===== config.mk =====
export PLATFORM = ihp-sg13g2
export DESIGN_NAME = matrix_pair_loader
export DESIGN_NICKNAME = d
export VERILOG_FILES = /design/src/rtl/matrix_pkg.sv /design/src/rtl/matrix_pair_loader.sv
export SDC_FILE = /design/constraint.sdc
export NUM_CORES = 1
export LEC_CHECK = 0
export CAP_MARGIN = 30
export CORE_MARGIN = 30
export CORE_UTILIZATION = 45
export CTS_CLUSTER_SIZE = 8
export DETAILED_ROUTE_END_ITERATION = 8
export DONT_BUFFER_PORTS = 1
export PLACE_DENSITY = 0.6
export SLEW_MARGIN = 20
export SYNTH_ARGS = -nofsm -noshare
export SYNTH_HDL_FRONTEND = slang
export SYNTH_SLANG_ARGS = --single-unit

===== constraint.sdc =====
create_clock -name clk -period 3.6 [get_ports clk]
set_input_delay 0.72 -clock clk [delete_from_list [all_inputs] [get_ports clk]]
set_output_delay 0.72 -clock clk [all_outputs]
set_load 0.1 [all_outputs]

===== src/rtl/matrix_pkg.sv =====
// Shared matrix geometry and loader state type, used by the loader and the multiplier stage.
package matrix_pkg;

    localparam int BIT_SIZE             = 8;
    localparam int ROW_COL_SIZE         = 3;
    localparam int LINE_SIZE            = BIT_SIZE * ROW_COL_SIZE;
    localparam int UNPACKED_MATRIX_SIZE = LINE_SIZE * ROW_COL_SIZE;

    typedef enum logic [1:0] {
        LOAD_M1,
        LOAD_M2,
        FULL
    } loader_state_t;

endpackage


===== src/rtl/matrix_pair_loader.sv =====
// Collects a row-major element stream into two flat N x N matrices and holds the
// completed pair until the downstream multiplier acknowledges it.
module matrix_pair_loader #(
    parameter int BIT_SIZE             = matrix_pkg::BIT_SIZE,
    parameter int ROW_COL_SIZE         = matrix_pkg::ROW_COL_SIZE,
    parameter int LINE_SIZE            = BIT_SIZE * ROW_COL_SIZE,
    parameter int UNPACKED_MATRIX_SIZE = LINE_SIZE * ROW_COL_SIZE
) (
    input  logic                              clk,
    input  logic                              n_rst,
    input  logic [BIT_SIZE-1:0]               in_data,
    input  logic                              in_valid,
    input  logic                              in_last,
    output logic                              in_ready,
    output logic [0:UNPACKED_MATRIX_SIZE-1]   m1,
    output logic [0:UNPACKED_MATRIX_SIZE-1]   m2,
    output logic                              out_valid,
    input  logic                              out_ready,
    output logic                              err
);
    import matrix_pkg::*;

    localparam int ELEMS = ROW_COL_SIZE * ROW_COL_SIZE;
    localparam int CNT_W = (ELEMS > 1) ? $clog2(ELEMS) : 1;
    localparam int OFF_W = (UNPACKED_MATRIX_SIZE > 1) ? $clog2(UNPACKED_MATRIX_SIZE) : 1;
    localparam logic [CNT_W-1:0] LAST_IDX = CNT_W'(ELEMS - 1);

    loader_state_t    state;
    logic [CNT_W-1:0] cnt;
    logic             accept;
    logic             at_last;
    logic [OFF_W-1:0] offset;

    always_comb begin
        in_ready = (state != FULL);
        accept   = in_valid && in_ready;
        at_last  = (cnt == LAST_IDX);
        // Element index -> (row, col) -> bit position; MSB of the element sits at the lowest index.
        offset   = OFF_W'((int'(cnt) / ROW_COL_SIZE) * LINE_SIZE
                        + (int'(cnt) % ROW_COL_SIZE) * BIT_SIZE);
    end

    always_ff @(posedge clk) begin
        if (!n_rst) begin
            state     <= LOAD_M1;
            cnt       <= '0;
            m1        <= '0;
            m2        <= '0;
            out_valid <= 1'b0;
            err       <= 1'b0;
        end else begin
            err <= 1'b0;
            case (state)
                LOAD_M1: begin
                    if (accept) begin
                        if (in_last) begin
                            err <= 1'b1;
                            cnt <= '0;
                        end else begin
                            m1[offset +: BIT_SIZE] <= in_data;
                            if (at_last) begin
                                cnt   <= '0;
                                state <= LOAD_M2;
                            end else begin
                                cnt <= cnt + CNT_W'(1);
                            end
                        end
                    end
                end
                LOAD_M2: begin
                    if (accept) begin
                        if (at_last && in_last) begin
                            m2[offset +: BIT_SIZE] <= in_data;
                            cnt       <= '0;
                            state     <= FULL;
                            out_valid <= 1'b1;
                        end else if (at_last || in_last) begin
                            // Framing error: drop the partial pair and resynchronise on m1.
                            err   <= 1'b1;
                            cnt   <= '0;
                            state <= LOAD_M1;
                        end else begin
                            m2[offset +: BIT_SIZE] <= in_data;
                            cnt <= cnt + CNT_W'(1);
                        end
                    end
                end
                FULL: begin
                    if (out_ready) begin
                        state     <= LOAD_M1;
                        cnt       <= '0;
                        out_valid <= 1'b0;
                    end
                end
                default: begin
                    state     <= LOAD_M1;
                    cnt       <= '0;
                    out_valid <= 1'b0;
                end
            endcase
        end
    end

endmodule


==> results of run 1 <==
-- layout make-up --
| class | count | area share, % |
|---|---|---|
| clock inverters | 8 | 0.288 |
| repair buffers | 55 | 2.64 |
| inverters | 5 | 0.180 |
| tie cells | 152 | 7.30 |
| clock buffers | 49 | 9.96 |
| flip-flops and latches | 152 | 49.3 |
| multi-input cells | 492 | 30.3 |
-- registers in the layout (all words and copies together), names as in the netlist --
register and count:
cnt 4, state 2, m2 72, out_valid 1
m1 72, err 1
-- cells in the final DEF, fill, tap and decap left out --
master	netlist	layout
nand2_1	223	223
dfrbpq_1	152	152
tiehi	1	152
o21ai_1	122	122
buf_1	24	55
buf_8	26	33
nand2_2	30	30
and2_1	24	24
mux2_1	17	17
nor4_2	16	16
buf_16	2	16
nand2b_1	15	15
inv_1	5	13
a21oi_2	11	11
or2_1	5	5
nor2_1	4	4
nor2b_1	3	3
or4_1	3	3
nand4_1	3	3
a21oi_1	3	3
a22oi_1	2	2
a221oi_1	2	2
or3_1	2	2
nand3_1	2	2
nand2b_2	1	1
nor2_2	1	1
a21o_1	1	1
xor2_1	1	1
nor3_1	1	1
-- logic make-up (layout without fill, tap and decap cells) --
group                     count (synthesis)  in the layout
muxes                                    17             17
other                                     1            152
xor gates and xnor gates                  1              1
and+or+nand+nor                         333            333
DFF                                     152            152
buffers and inverters                    73            117
AOI/OAI and AO/OA                       141            141
-- report_power, final --
group	switching (mW)	total, mW	internal, mW
sequential	0.0281	2.33	2.30
clock	0.578	1.90	1.32
combinational	0.0586	0.0695	0.0109
total	0.665	4.30	3.63
-- per-stage QoR --
stage	setup slack [ps]	util (%)	cell area, µm²
floorplan	1900	-	14200
finish	1760	52.1	15100
global route	1700	52.1	15100
global placement	1600	46.8	13600
detailed placement	1570	46.8	13600
CTS	1720	52.1	15100
-- worst max-delay path by stage --
stage	to	slack [ps]	depth (start not counted)
final	in_ready	1760	1
after global routing	in_ready	1700	1
after CTS	in_ready	1720	1
after detailed placement	m2[35]$_SDFFE_PN0P_	1570	7
after global placement	m2[35]$_SDFFE_PN0P_	1600	7
after floorplan	m2[56]$_SDFFE_PN0P_	1900	8
-- routing by layer --
metal	vias up	track usage (%)
Metal1	2700	-
Metal2	2401	17.0
Metal3	82	12.8
Metal4	0	0.137
Metal5	-	0
==> reports/summary.txt, run 1 <==
Layout Cells excl Fill -> 913
Worst hold path startpoint -> cnt[0]$_SDFFE_PN0P_
Synthesis-stage register bit count -> 152
Placeable Area -> 29000 µm²
Crit path time final -> 1840 ps
Worst Path Buf+Inv -> 0
Antenna Nets Post-Route -> 0
Xor and xnor area share after synthesis -> 0.111%
I/O Pins -> 160
Iter 0 DRT Violations -> 211
CP Launch Point -> state[0]$_SDFFE_PN0P_
Drt first pass iters -> 4
Unique masters post-synth -> 31
CP max stage delay -> 530 ps
Setup bufs post-CTS -> 0
Max-fanout violation count -> 1
Die X -> 231 µm
Hold buffer count at cts -> 0
Wl on Metal2 -> 14600 µm
Die height -> 231 µm
Setup Skew -> 6.15 ps
Main combinational cell family by area after synthesis -> simple AND/OR/NAND/NOR gates
Most frequent cells after synthesis -> nand2_1, dfrbpq_1, o21ai_1
RSZ-0062 raised after global routing -> no
Metal3 WL -> 14300 µm
Mapped cell area -> 13100 µm²
Antenna violations before repair -> 0
Initial Util -> 45.3%
H-Tree Depth -> 5
Final RePlAce weighted congestion -> 0.576
I/O Buffers -> 0
Post-synth top area share -> 56.7%
CTS Buf Count -> 49
PD cells -> 284 nW/µm²
# clock sinks -> 152
Status -> finished with violations
Placed Cells incl. Taps -> 856
Slowest stage cell, crit path -> nand2b_1
Vias in the first global route -> 5296
Drt total wl -> 29700 µm
Ordered list of cells on the worst path -> nand2b_1
Compound-Gate Fraction of Synth Area -> 10.3%
Launch point of the worst reg-to-reg path -> cnt[3]$_SDFFE_PN0P_
Leakage -> 945 nW
Nets -> 920
Share of cells above drive strength 1 -> 11.8%
Via Count -> 5183
Metal4 WL -> 790 µm
WS Path Type -> reg -> out
Largest cells by area after synthesis -> dfrbpq_1, nand2_1, o21ai_1
CP endpoint kind -> primary output
CTS tree -> done
TNS Setup -> 0 ps
Final Hold Fails -> 0
Worst min-delay path class -> reg -> reg
Max transition margin -> 75.8%
Well-Tap Cells -> 0
FMAX -> 543 MHz
R2r setup slk -> 1920 ps
Yosys warns -> 1
Resize count post-CTS -> 0
CP Data Required Time -> 2880 ps
Simple-gate share of the synthesized area -> 22.1%
Final setup fails -> 0
Worst Hold Path Cells -> 2
Top Layer Used -> Metal4
Final max-slew violation count -> 0
Worst-path fanout max -> 5
All-Layer GR Usage -> 7.39%
Ys flop type -> dfrbpq_1
Reg2reg path depth -> 7
Post-DR wirelength/cell -> 32.5 µm
Worst vdd ir -> 3.59 mV
Die Area -> 53300 µm²
Largest net degree at the start of global routing -> 148
Failing checks -> fanout limit
Startpoint Class -> flop
Leading area contributor after synthesis -> dfrbpq_1
Register area -> 7450 µm²
Area delta synth->final -> 15.1%
Total Power -> 4.30 mW
Seq/Total Area, Yosys -> 56.7%
Global route overflow -> 0
Filler Cells Inserted -> 1619
Clk buf depth -> 3
Largest delay share family, worst path -> simple AND/OR/NAND/NOR gates
Final hold slack -> 374 ps
Worst-Skew Late Latency -> 370 ps
Multi-input combinational cell area -> 4580 µm²
Clock Pin Slew Worst Setup and Hold Paths -> 30 ps
Number of diodes -> 0
Dpl hpwl -> 22500 µm
Row Count -> 45
Final Cycle Share -> 51.1%
Count leader, synth -> nand2_1
Root buf cell -> buf_8
Total of max-cap violations -> 0
DR vias/cell -> 5.68
Residual DRC -> 0
Hold EP -> cnt[0]$_SDFFE_PN0P_
Mux cell area share after synthesis -> 2.35%
Reg2reg end -> m2[36]$_SDFFE_PN0P_
Synth Area per Inst -> 18.3 µm²
Worst-Margin Slew -> 606 ps
Crit path DAT -> 1120 ps
First-pass GRT wire length -> 43700 µm
Post-Synthesis Cells -> 718
No activity file was read; power rests on OpenSTA's default activity.
==> inputs of run 2 (changes only) <==
==> constraint.sdc (replaced) <==
create_clock -name clk -period 1.72 [get_ports clk]
set_input_delay 0.344 -clock clk [delete_from_list [all_inputs] [get_ports clk]]
set_output_delay 0.344 -clock clk [all_outputs]
set_load 0.1 [all_outputs]
==> run 2 against run 1 <==
  * The flow still finishes with violations (fanout limit)
  * Setup slack got worse by 1600 ps
  * Count of clock-buffer cells in the layout stayed put
  * First-iteration DRC count decreased by 8.1%
  * Via count shrank 0.54%
  * Wire length is 0.32% lower
  * Sequential share of layout area down 0.91 points
  * Clock skew rose by 10 ps
  * Die area did not move
==> reports/summary.txt, run 2 (synthesis gave the netlist of run 1 again) <==
Final setup fails -> 0 (unchanged)
Ordered list of cells on the worst path -> buf_1, nand2b_1, buf_1
Startpoint Class -> flop
Row Count -> 45 (unchanged)
Worst path most repeated cell -> buf_1
R2r setup slk -> 220 ps (-1700 ps)
Clk buf depth -> 3 (unchanged)
Metal3 WL -> 14500 µm (+1.5%)
Die X -> 231 µm (unchanged)
Launch point of the worst reg-to-reg path -> cnt[3]$_SDFFE_PN0P_
Largest net degree at the start of global routing -> 148 (unchanged)
Antenna Nets Post-Route -> 0 (unchanged)
Setup Skew -> 16.5 ps (+10.4 ps)
I/O Buffers -> 0 (unchanged)
Drt first pass iters -> 4 (unchanged)
Well-Tap Cells -> 0 (unchanged)
CTS Buf Count -> 49 (unchanged)
Clock Pin Slew Worst Setup and Hold Paths -> 30 ps (about the same)
Worst vdd ir -> 8.17 mV (+130%)
Placeable Area -> 29000 µm² (unchanged)
Commonest cells after routing, fill and taps aside -> nand2_1, dfrbpq_1, tiehi
Top Layer Used -> Metal4
Wl on Metal2 -> 14700 µm (+0.38%)
Worst Path Buf+Inv -> 2 (+2)
Share of cells above drive strength 1 -> 13.8% (+1.9 points)
FMAX -> 637 MHz
Status -> finished with violations
Leakage -> 933 nW (-1.3%)
Drt total wl -> 29600 µm (-0.32%)
Slowest stage cell, crit path -> buf_1
Residual DRC -> 0 (unchanged)
PD cells -> 585 nW/µm² (+110%)
All-Layer GR Usage -> 7.25% (-0.14 points)
Core Util, Final -> 53.1% (+0.98 points)
Reg2reg path depth -> 6 (-1)
Max transition margin -> 80.0% (+4.2 points)
H-Tree Depth -> 5 (unchanged)
# clock sinks -> 152 (unchanged)
Most common cell after layout, fill and taps aside -> nand2_1
Post-Place Setup Slack -> 190 ps (-1380 ps)
CP endpoint kind -> primary output
CP Data Required Time -> 1380 ps (-1500 ps)
Hold buffer count at cts -> 0 (unchanged)
Final RePlAce weighted congestion -> 0.578 (+0.33%)
Worst hold path startpoint -> in_data[5]
Initial Util -> 45.3% (unchanged)
Biggest regs -> m1 x72, m2 x72, cnt x4
Final max-slew violation count -> 0 (unchanged)
Number of diodes -> 0 (unchanged)
Area delta synth->final -> 17.3%
Total of max-cap violations -> 0 (unchanged)
Setup bufs post-CTS -> 0 (unchanged)
First-pass GRT wire length -> 42500 µm (-2.7%)
Max-fanout violation count -> 1 (unchanged)
Hold EP -> m2[66]$_SDFFE_PN0P_
Post-route setup slack -> 150 ps (-1610 ps)
I/O Pins -> 160 (unchanged)
Nets -> 930 (+1.1%)
Filler Cells Inserted -> 1606 (-0.80%)
Global route overflow -> 0 (unchanged)
Worst Hold Path Cells -> 2 (unchanged)
Die height -> 231 µm (unchanged)
WS Path Type -> reg -> out
Root buf cell -> buf_8
Final Hold Fails -> 0 (unchanged)
Iter 0 DRT Violations -> 194 (-8.1%)
Crit path DAT -> 1230 ps (+110 ps)
Largest delay share family, worst path -> buffers and inverters
Antenna violations before repair -> 0 (unchanged)
CP max stage delay -> 350 ps (-180 ps)
RSZ-0062 raised after global routing -> no
Resize count post-CTS -> 0 (unchanged)
Failing checks -> fanout limit
TNS Setup -> 0 ps (unchanged)
Post-DR wirelength/cell -> 32.1 µm (-1.4%)
DR vias/cell -> 5.59 (-1.6%)
Via Count -> 5155 (-0.54%)
Worst-path fanout max -> 8 (+3)
Vias in the first global route -> 5243 (-1.0%)
Worst-Margin Slew -> 501 ps (-105 ps)
Crit path time final -> 1570 ps
Worst min-delay path class -> in -> reg
CTS tree -> done
Dpl hpwl -> 22500 µm (-0.12%)
Metal4 WL -> 423 µm (-46%)
Reg2reg end -> m1[27]$_SDFFE_PN0P_
Total Power -> 9.00 mW (+110%)
Worst-Skew Late Latency -> 380 ps (about the same)
Final Cycle Share -> 91.3%
Die Area -> 53300 µm² (unchanged)
==> run 2: layout make-up <==
| type | instances | area, µm² | share of cell area (%) |
|---|---|---|---|
| sequential | 152 | 7450 | 48.4 |
| clock buffer | 49 | 1500 | 9.77 |
| tie | 152 | 1100 | 7.17 |
| timing repair buffer | 65 | 682 | 4.43 |
| clock inverter | 8 | 43.5 | 0.283 |
| inverter | 5 | 27.2 | 0.177 |
| multi-input combinational | 492 | 4580 | 29.8 |
==> run 2: worst max-delay path by stage <==
stage | start | endpoint | depth (start not counted)
after detailed placement | in_last | m2[36]$_SDFFE_PN0P_ | 7
after global placement | state[1]$_SDFFE_PN0P_ | m1[26]$_SDFFE_PN0P_ | 6
after CTS | state[0]$_SDFFE_PN0P_ | in_ready | 3
final | state[0]$_SDFFE_PN0P_ | in_ready | 3
after floorplan | in_last | m2[56]$_SDFFE_PN0P_ | 8
after global routing | state[0]$_SDFFE_PN0P_ | in_ready | 3
==> run 2: worst register-to-register path: stages (launching register included) <==
cell and delay [ps]:
dfrbpq_1 220, or2_1 260, buf_4 160, nor4_2 420, buf_8 200, nand2_1 60
o21ai_1 60
==> run 2: stage by stage <==
stage	cells	instance area [µm²]	hold WS, ps
4_1_cts	923	15400	62.6
5_1_grt	923	15400	48.2
3_5_place_dp	866	13800	360
2_1_floorplan	869	14200	357
3_3_place_gp	866	13800	355
6_report	923	15400	77.0
==> run 2: per-layer routing <==
metal,GRT usage (%),vias to the layer above
Metal2,16.2,2357
Metal1,-,2733
Metal5,0,-
Metal4,0.0889,0
Metal3,13.0,65
==> run 2: where the power goes <==
group	internal (mW)	switching [mW]
logic	0.0307	0.125
clock network	2.77	1.20
registers	4.81	0.0574
total	7.61	1.39
==> inputs of run 3 (changes only) <==
--- a/config.mk
+++ b/config.mk
@@ -11,7 +11,10 @@
 export CTS_CLUSTER_SIZE = 8
 export DETAILED_ROUTE_END_ITERATION = 8
 export DONT_BUFFER_PORTS = 1
+export GPL_ROUTABILITY_DRIVEN = 0
 export PLACE_DENSITY = 0.6
+export RECOVER_POWER = 50
+export SKIP_LAST_GASP = 1
 export SLEW_MARGIN = 20
 export SYNTH_ARGS = -nofsm -noshare
 export SYNTH_HDL_FRONTEND = slang
==> run 3 against run 2 <==
  * The run still ends with fanout limit unresolved
  * Sequential share of layout area grew 0.13 points
  * Flip-flop and latch count stayed put
  * Clock skew barely moved
  * Setup slack better by 2.3 ps
  * Critical endpoint unchanged
  * Largest power group unchanged
==> reports/summary.txt, run 3 (synthesis gave the netlist of run 1 again) <==
Vias in the first global route -> 5243 (unchanged)
Largest delay share family, worst path -> buffers and inverters
Total of max-cap violations -> 0 (unchanged)
Final instance area -> 15300 µm² (-0.27%)
Crit path time final -> 1570 ps (-2.32 ps)
First-pass GRT wire length -> 42500 µm (unchanged)
Post-DR wirelength/cell -> 32.1 µm (about the same)
Global route overflow -> 0 (unchanged)
DP Area -> 13800 µm² (unchanged)
Biggest regs -> m1 x72, m2 x72, cnt x4
Crit path DAT -> 1220 ps (about the same)
CP endpoint kind -> primary output
Die height -> 231 µm (unchanged)
Clk buf depth -> 3 (unchanged)
Worst-path fanout max -> 8 (unchanged)
Clock Pin Slew Worst Setup and Hold Paths -> 30 ps (about the same)
Worst vdd ir -> 8.17 mV (about the same)
Initial Util -> 45.3% (unchanged)
Dpl hpwl -> 22500 µm (unchanged)
WS Path Type -> reg -> out
Worst-Skew Late Latency -> 380 ps (about the same)
Resize count post-CTS -> 0 (unchanged)
Area delta synth->final -> 16.9%
Leakage -> 934 nW (+0.12%)
H-Tree Depth -> 5 (unchanged)
Worst path most repeated cell -> buf_1
Final max-slew violation count -> 0 (unchanged)
# clock sinks -> 152 (unchanged)
Placeable Area -> 29000 µm² (unchanged)
Max transition margin -> 72.2% (-7.8 points)
Most common cell after layout, fill and taps aside -> nand2_1
Filler Cells Inserted -> 1614 (+0.50%)
Largest net degree at the start of global routing -> 148 (unchanged)
TNS Setup -> 0 ps (unchanged)
Die X -> 231 µm (unchanged)
Die Area -> 53300 µm² (unchanged)
Status -> finished with violations
Ordered list of cells on the worst path -> buf_1, nand2b_1, buf_1
Final Hold Fails -> 0 (unchanged)
RSZ-0062 raised after global routing -> no
Slowest stage cell, crit path -> buf_1
Via Count -> 5155 (unchanged)
Root buf cell -> buf_8
Antenna violations before repair -> 0 (unchanged)
Setup Skew -> 16.2 ps (-0.303 ps)
Antenna Nets Post-Route -> 0 (unchanged)
All-Layer GR Usage -> 7.25% (unchanged)
Core Util, Final -> 53.0% (-0.14 points)
Post-Place Setup Slack -> 190 ps (unchanged)
CTS Buf Count -> 49 (unchanged)
Iter 0 DRT Violations -> 229 (+18%)
Well-Tap Cells -> 0 (unchanged)
DR vias/cell -> 5.59 (unchanged)
Commonest cells after routing, fill and taps aside -> nand2_1, dfrbpq_1, tiehi
Failing checks -> fanout limit
Post-route setup slack -> 152 ps (+2.32 ps)
Share of cells above drive strength 1 -> 13.2% (-0.54 points)
CTS tree -> done
Nets -> 930 (unchanged)
Worst-Margin Slew -> 696 ps (+195 ps)
Number of diodes -> 0 (unchanged)
Total Power -> 9.00 mW (about the same)
Row Count -> 45 (unchanged)
CP max stage delay -> 350 ps (about the same)
I/O Buffers -> 0 (unchanged)
FMAX -> 638 MHz (+0.15%)
Residual DRC -> 0 (unchanged)
Worst min-delay path class -> in -> reg
CP Data Required Time -> 1380 ps (about the same)
Setup bufs post-CTS -> 0 (unchanged)
Worst Path Buf+Inv -> 2 (unchanged)
Startpoint Class -> flop
Drt first pass iters -> 4 (unchanged)
Final setup fails -> 0 (unchanged)
PD cells -> 586 nW/µm² (+0.29%)
Drt total wl -> 29600 µm (about the same)
Hold buffer count at cts -> 0 (unchanged)
Max-fanout violation count -> 1 (unchanged)
I/O Pins -> 160 (unchanged)
Final Cycle Share -> 91.2% (-0.14 points)
run 3: cell count changes in the layout (fill, tap and decap cells not counted):
cell,previous run,this run
nor4_1,0,3
nor2_2,1,0
a21oi_1,3,4
nor2_1,4,5
a21oi_2,11,10
nor4_2,16,13
run 3: stage by stage:
stage	instances	hold WS, ps
2_1_floorplan	869	357
3_3_place_gp	866	355
3_5_place_dp	866	360
4_1_cts	923	62.6
5_1_grt	923	48.2
6_report	923	77.7
run 3: area by class of cell:
class	instances	area [µm²]	area share, %
clock buffer	49	1500	9.80
clock inverter	8	43.5	0.284
inverter	5	27.2	0.177
multi-input combinational	492	4540	29.6
sequential	152	7450	48.5
tie	152	1100	7.19
timing repair buffer	65	682	4.44
run 3: worst reg2reg max path, stage delays in order, from the launching register on:
cell and delay, ps:
dfrbpq_1 220, or2_1 240, nor4_1 610, buf_8 230
nand2_1 60, o21ai_1 50
run 3: final timing paths:
path	from	end	slack [ps]	cells after the start
worst max-delay path	state[0]$_SDFFE_PN0P_	in_ready	150	3
worst min register to register	state[1]$_SDFFE_PN0P_	state[0]$_SDFFE_PN0P_	360	1
worst min-delay path	in_data[5]	m2[66]$_SDFFE_PN0P_	80	2
worst max register to register	cnt[3]$_SDFFE_PN0P_	m2[16]$_SDFFE_PN0P_	190	5
run 3: routing by layer:
metal | wire (µm) | share of wire (%) | GRT usage [%]
Metal2 | 14700 | 50 | 16.2
Metal3 | 14500 | 49 | 13.0
Metal4 | 385 | 1.3 | 0.0889
Metal5 | 5 | 0.017 | 0
run 3: power breakdown:
group | switching [mW] | total (mW) | internal [mW]
registers | 0.0575 | 4.87 | 4.81
logic | 0.123 | 0.154 | 0.0306
clock network | 1.21 | 3.98 | 2.77
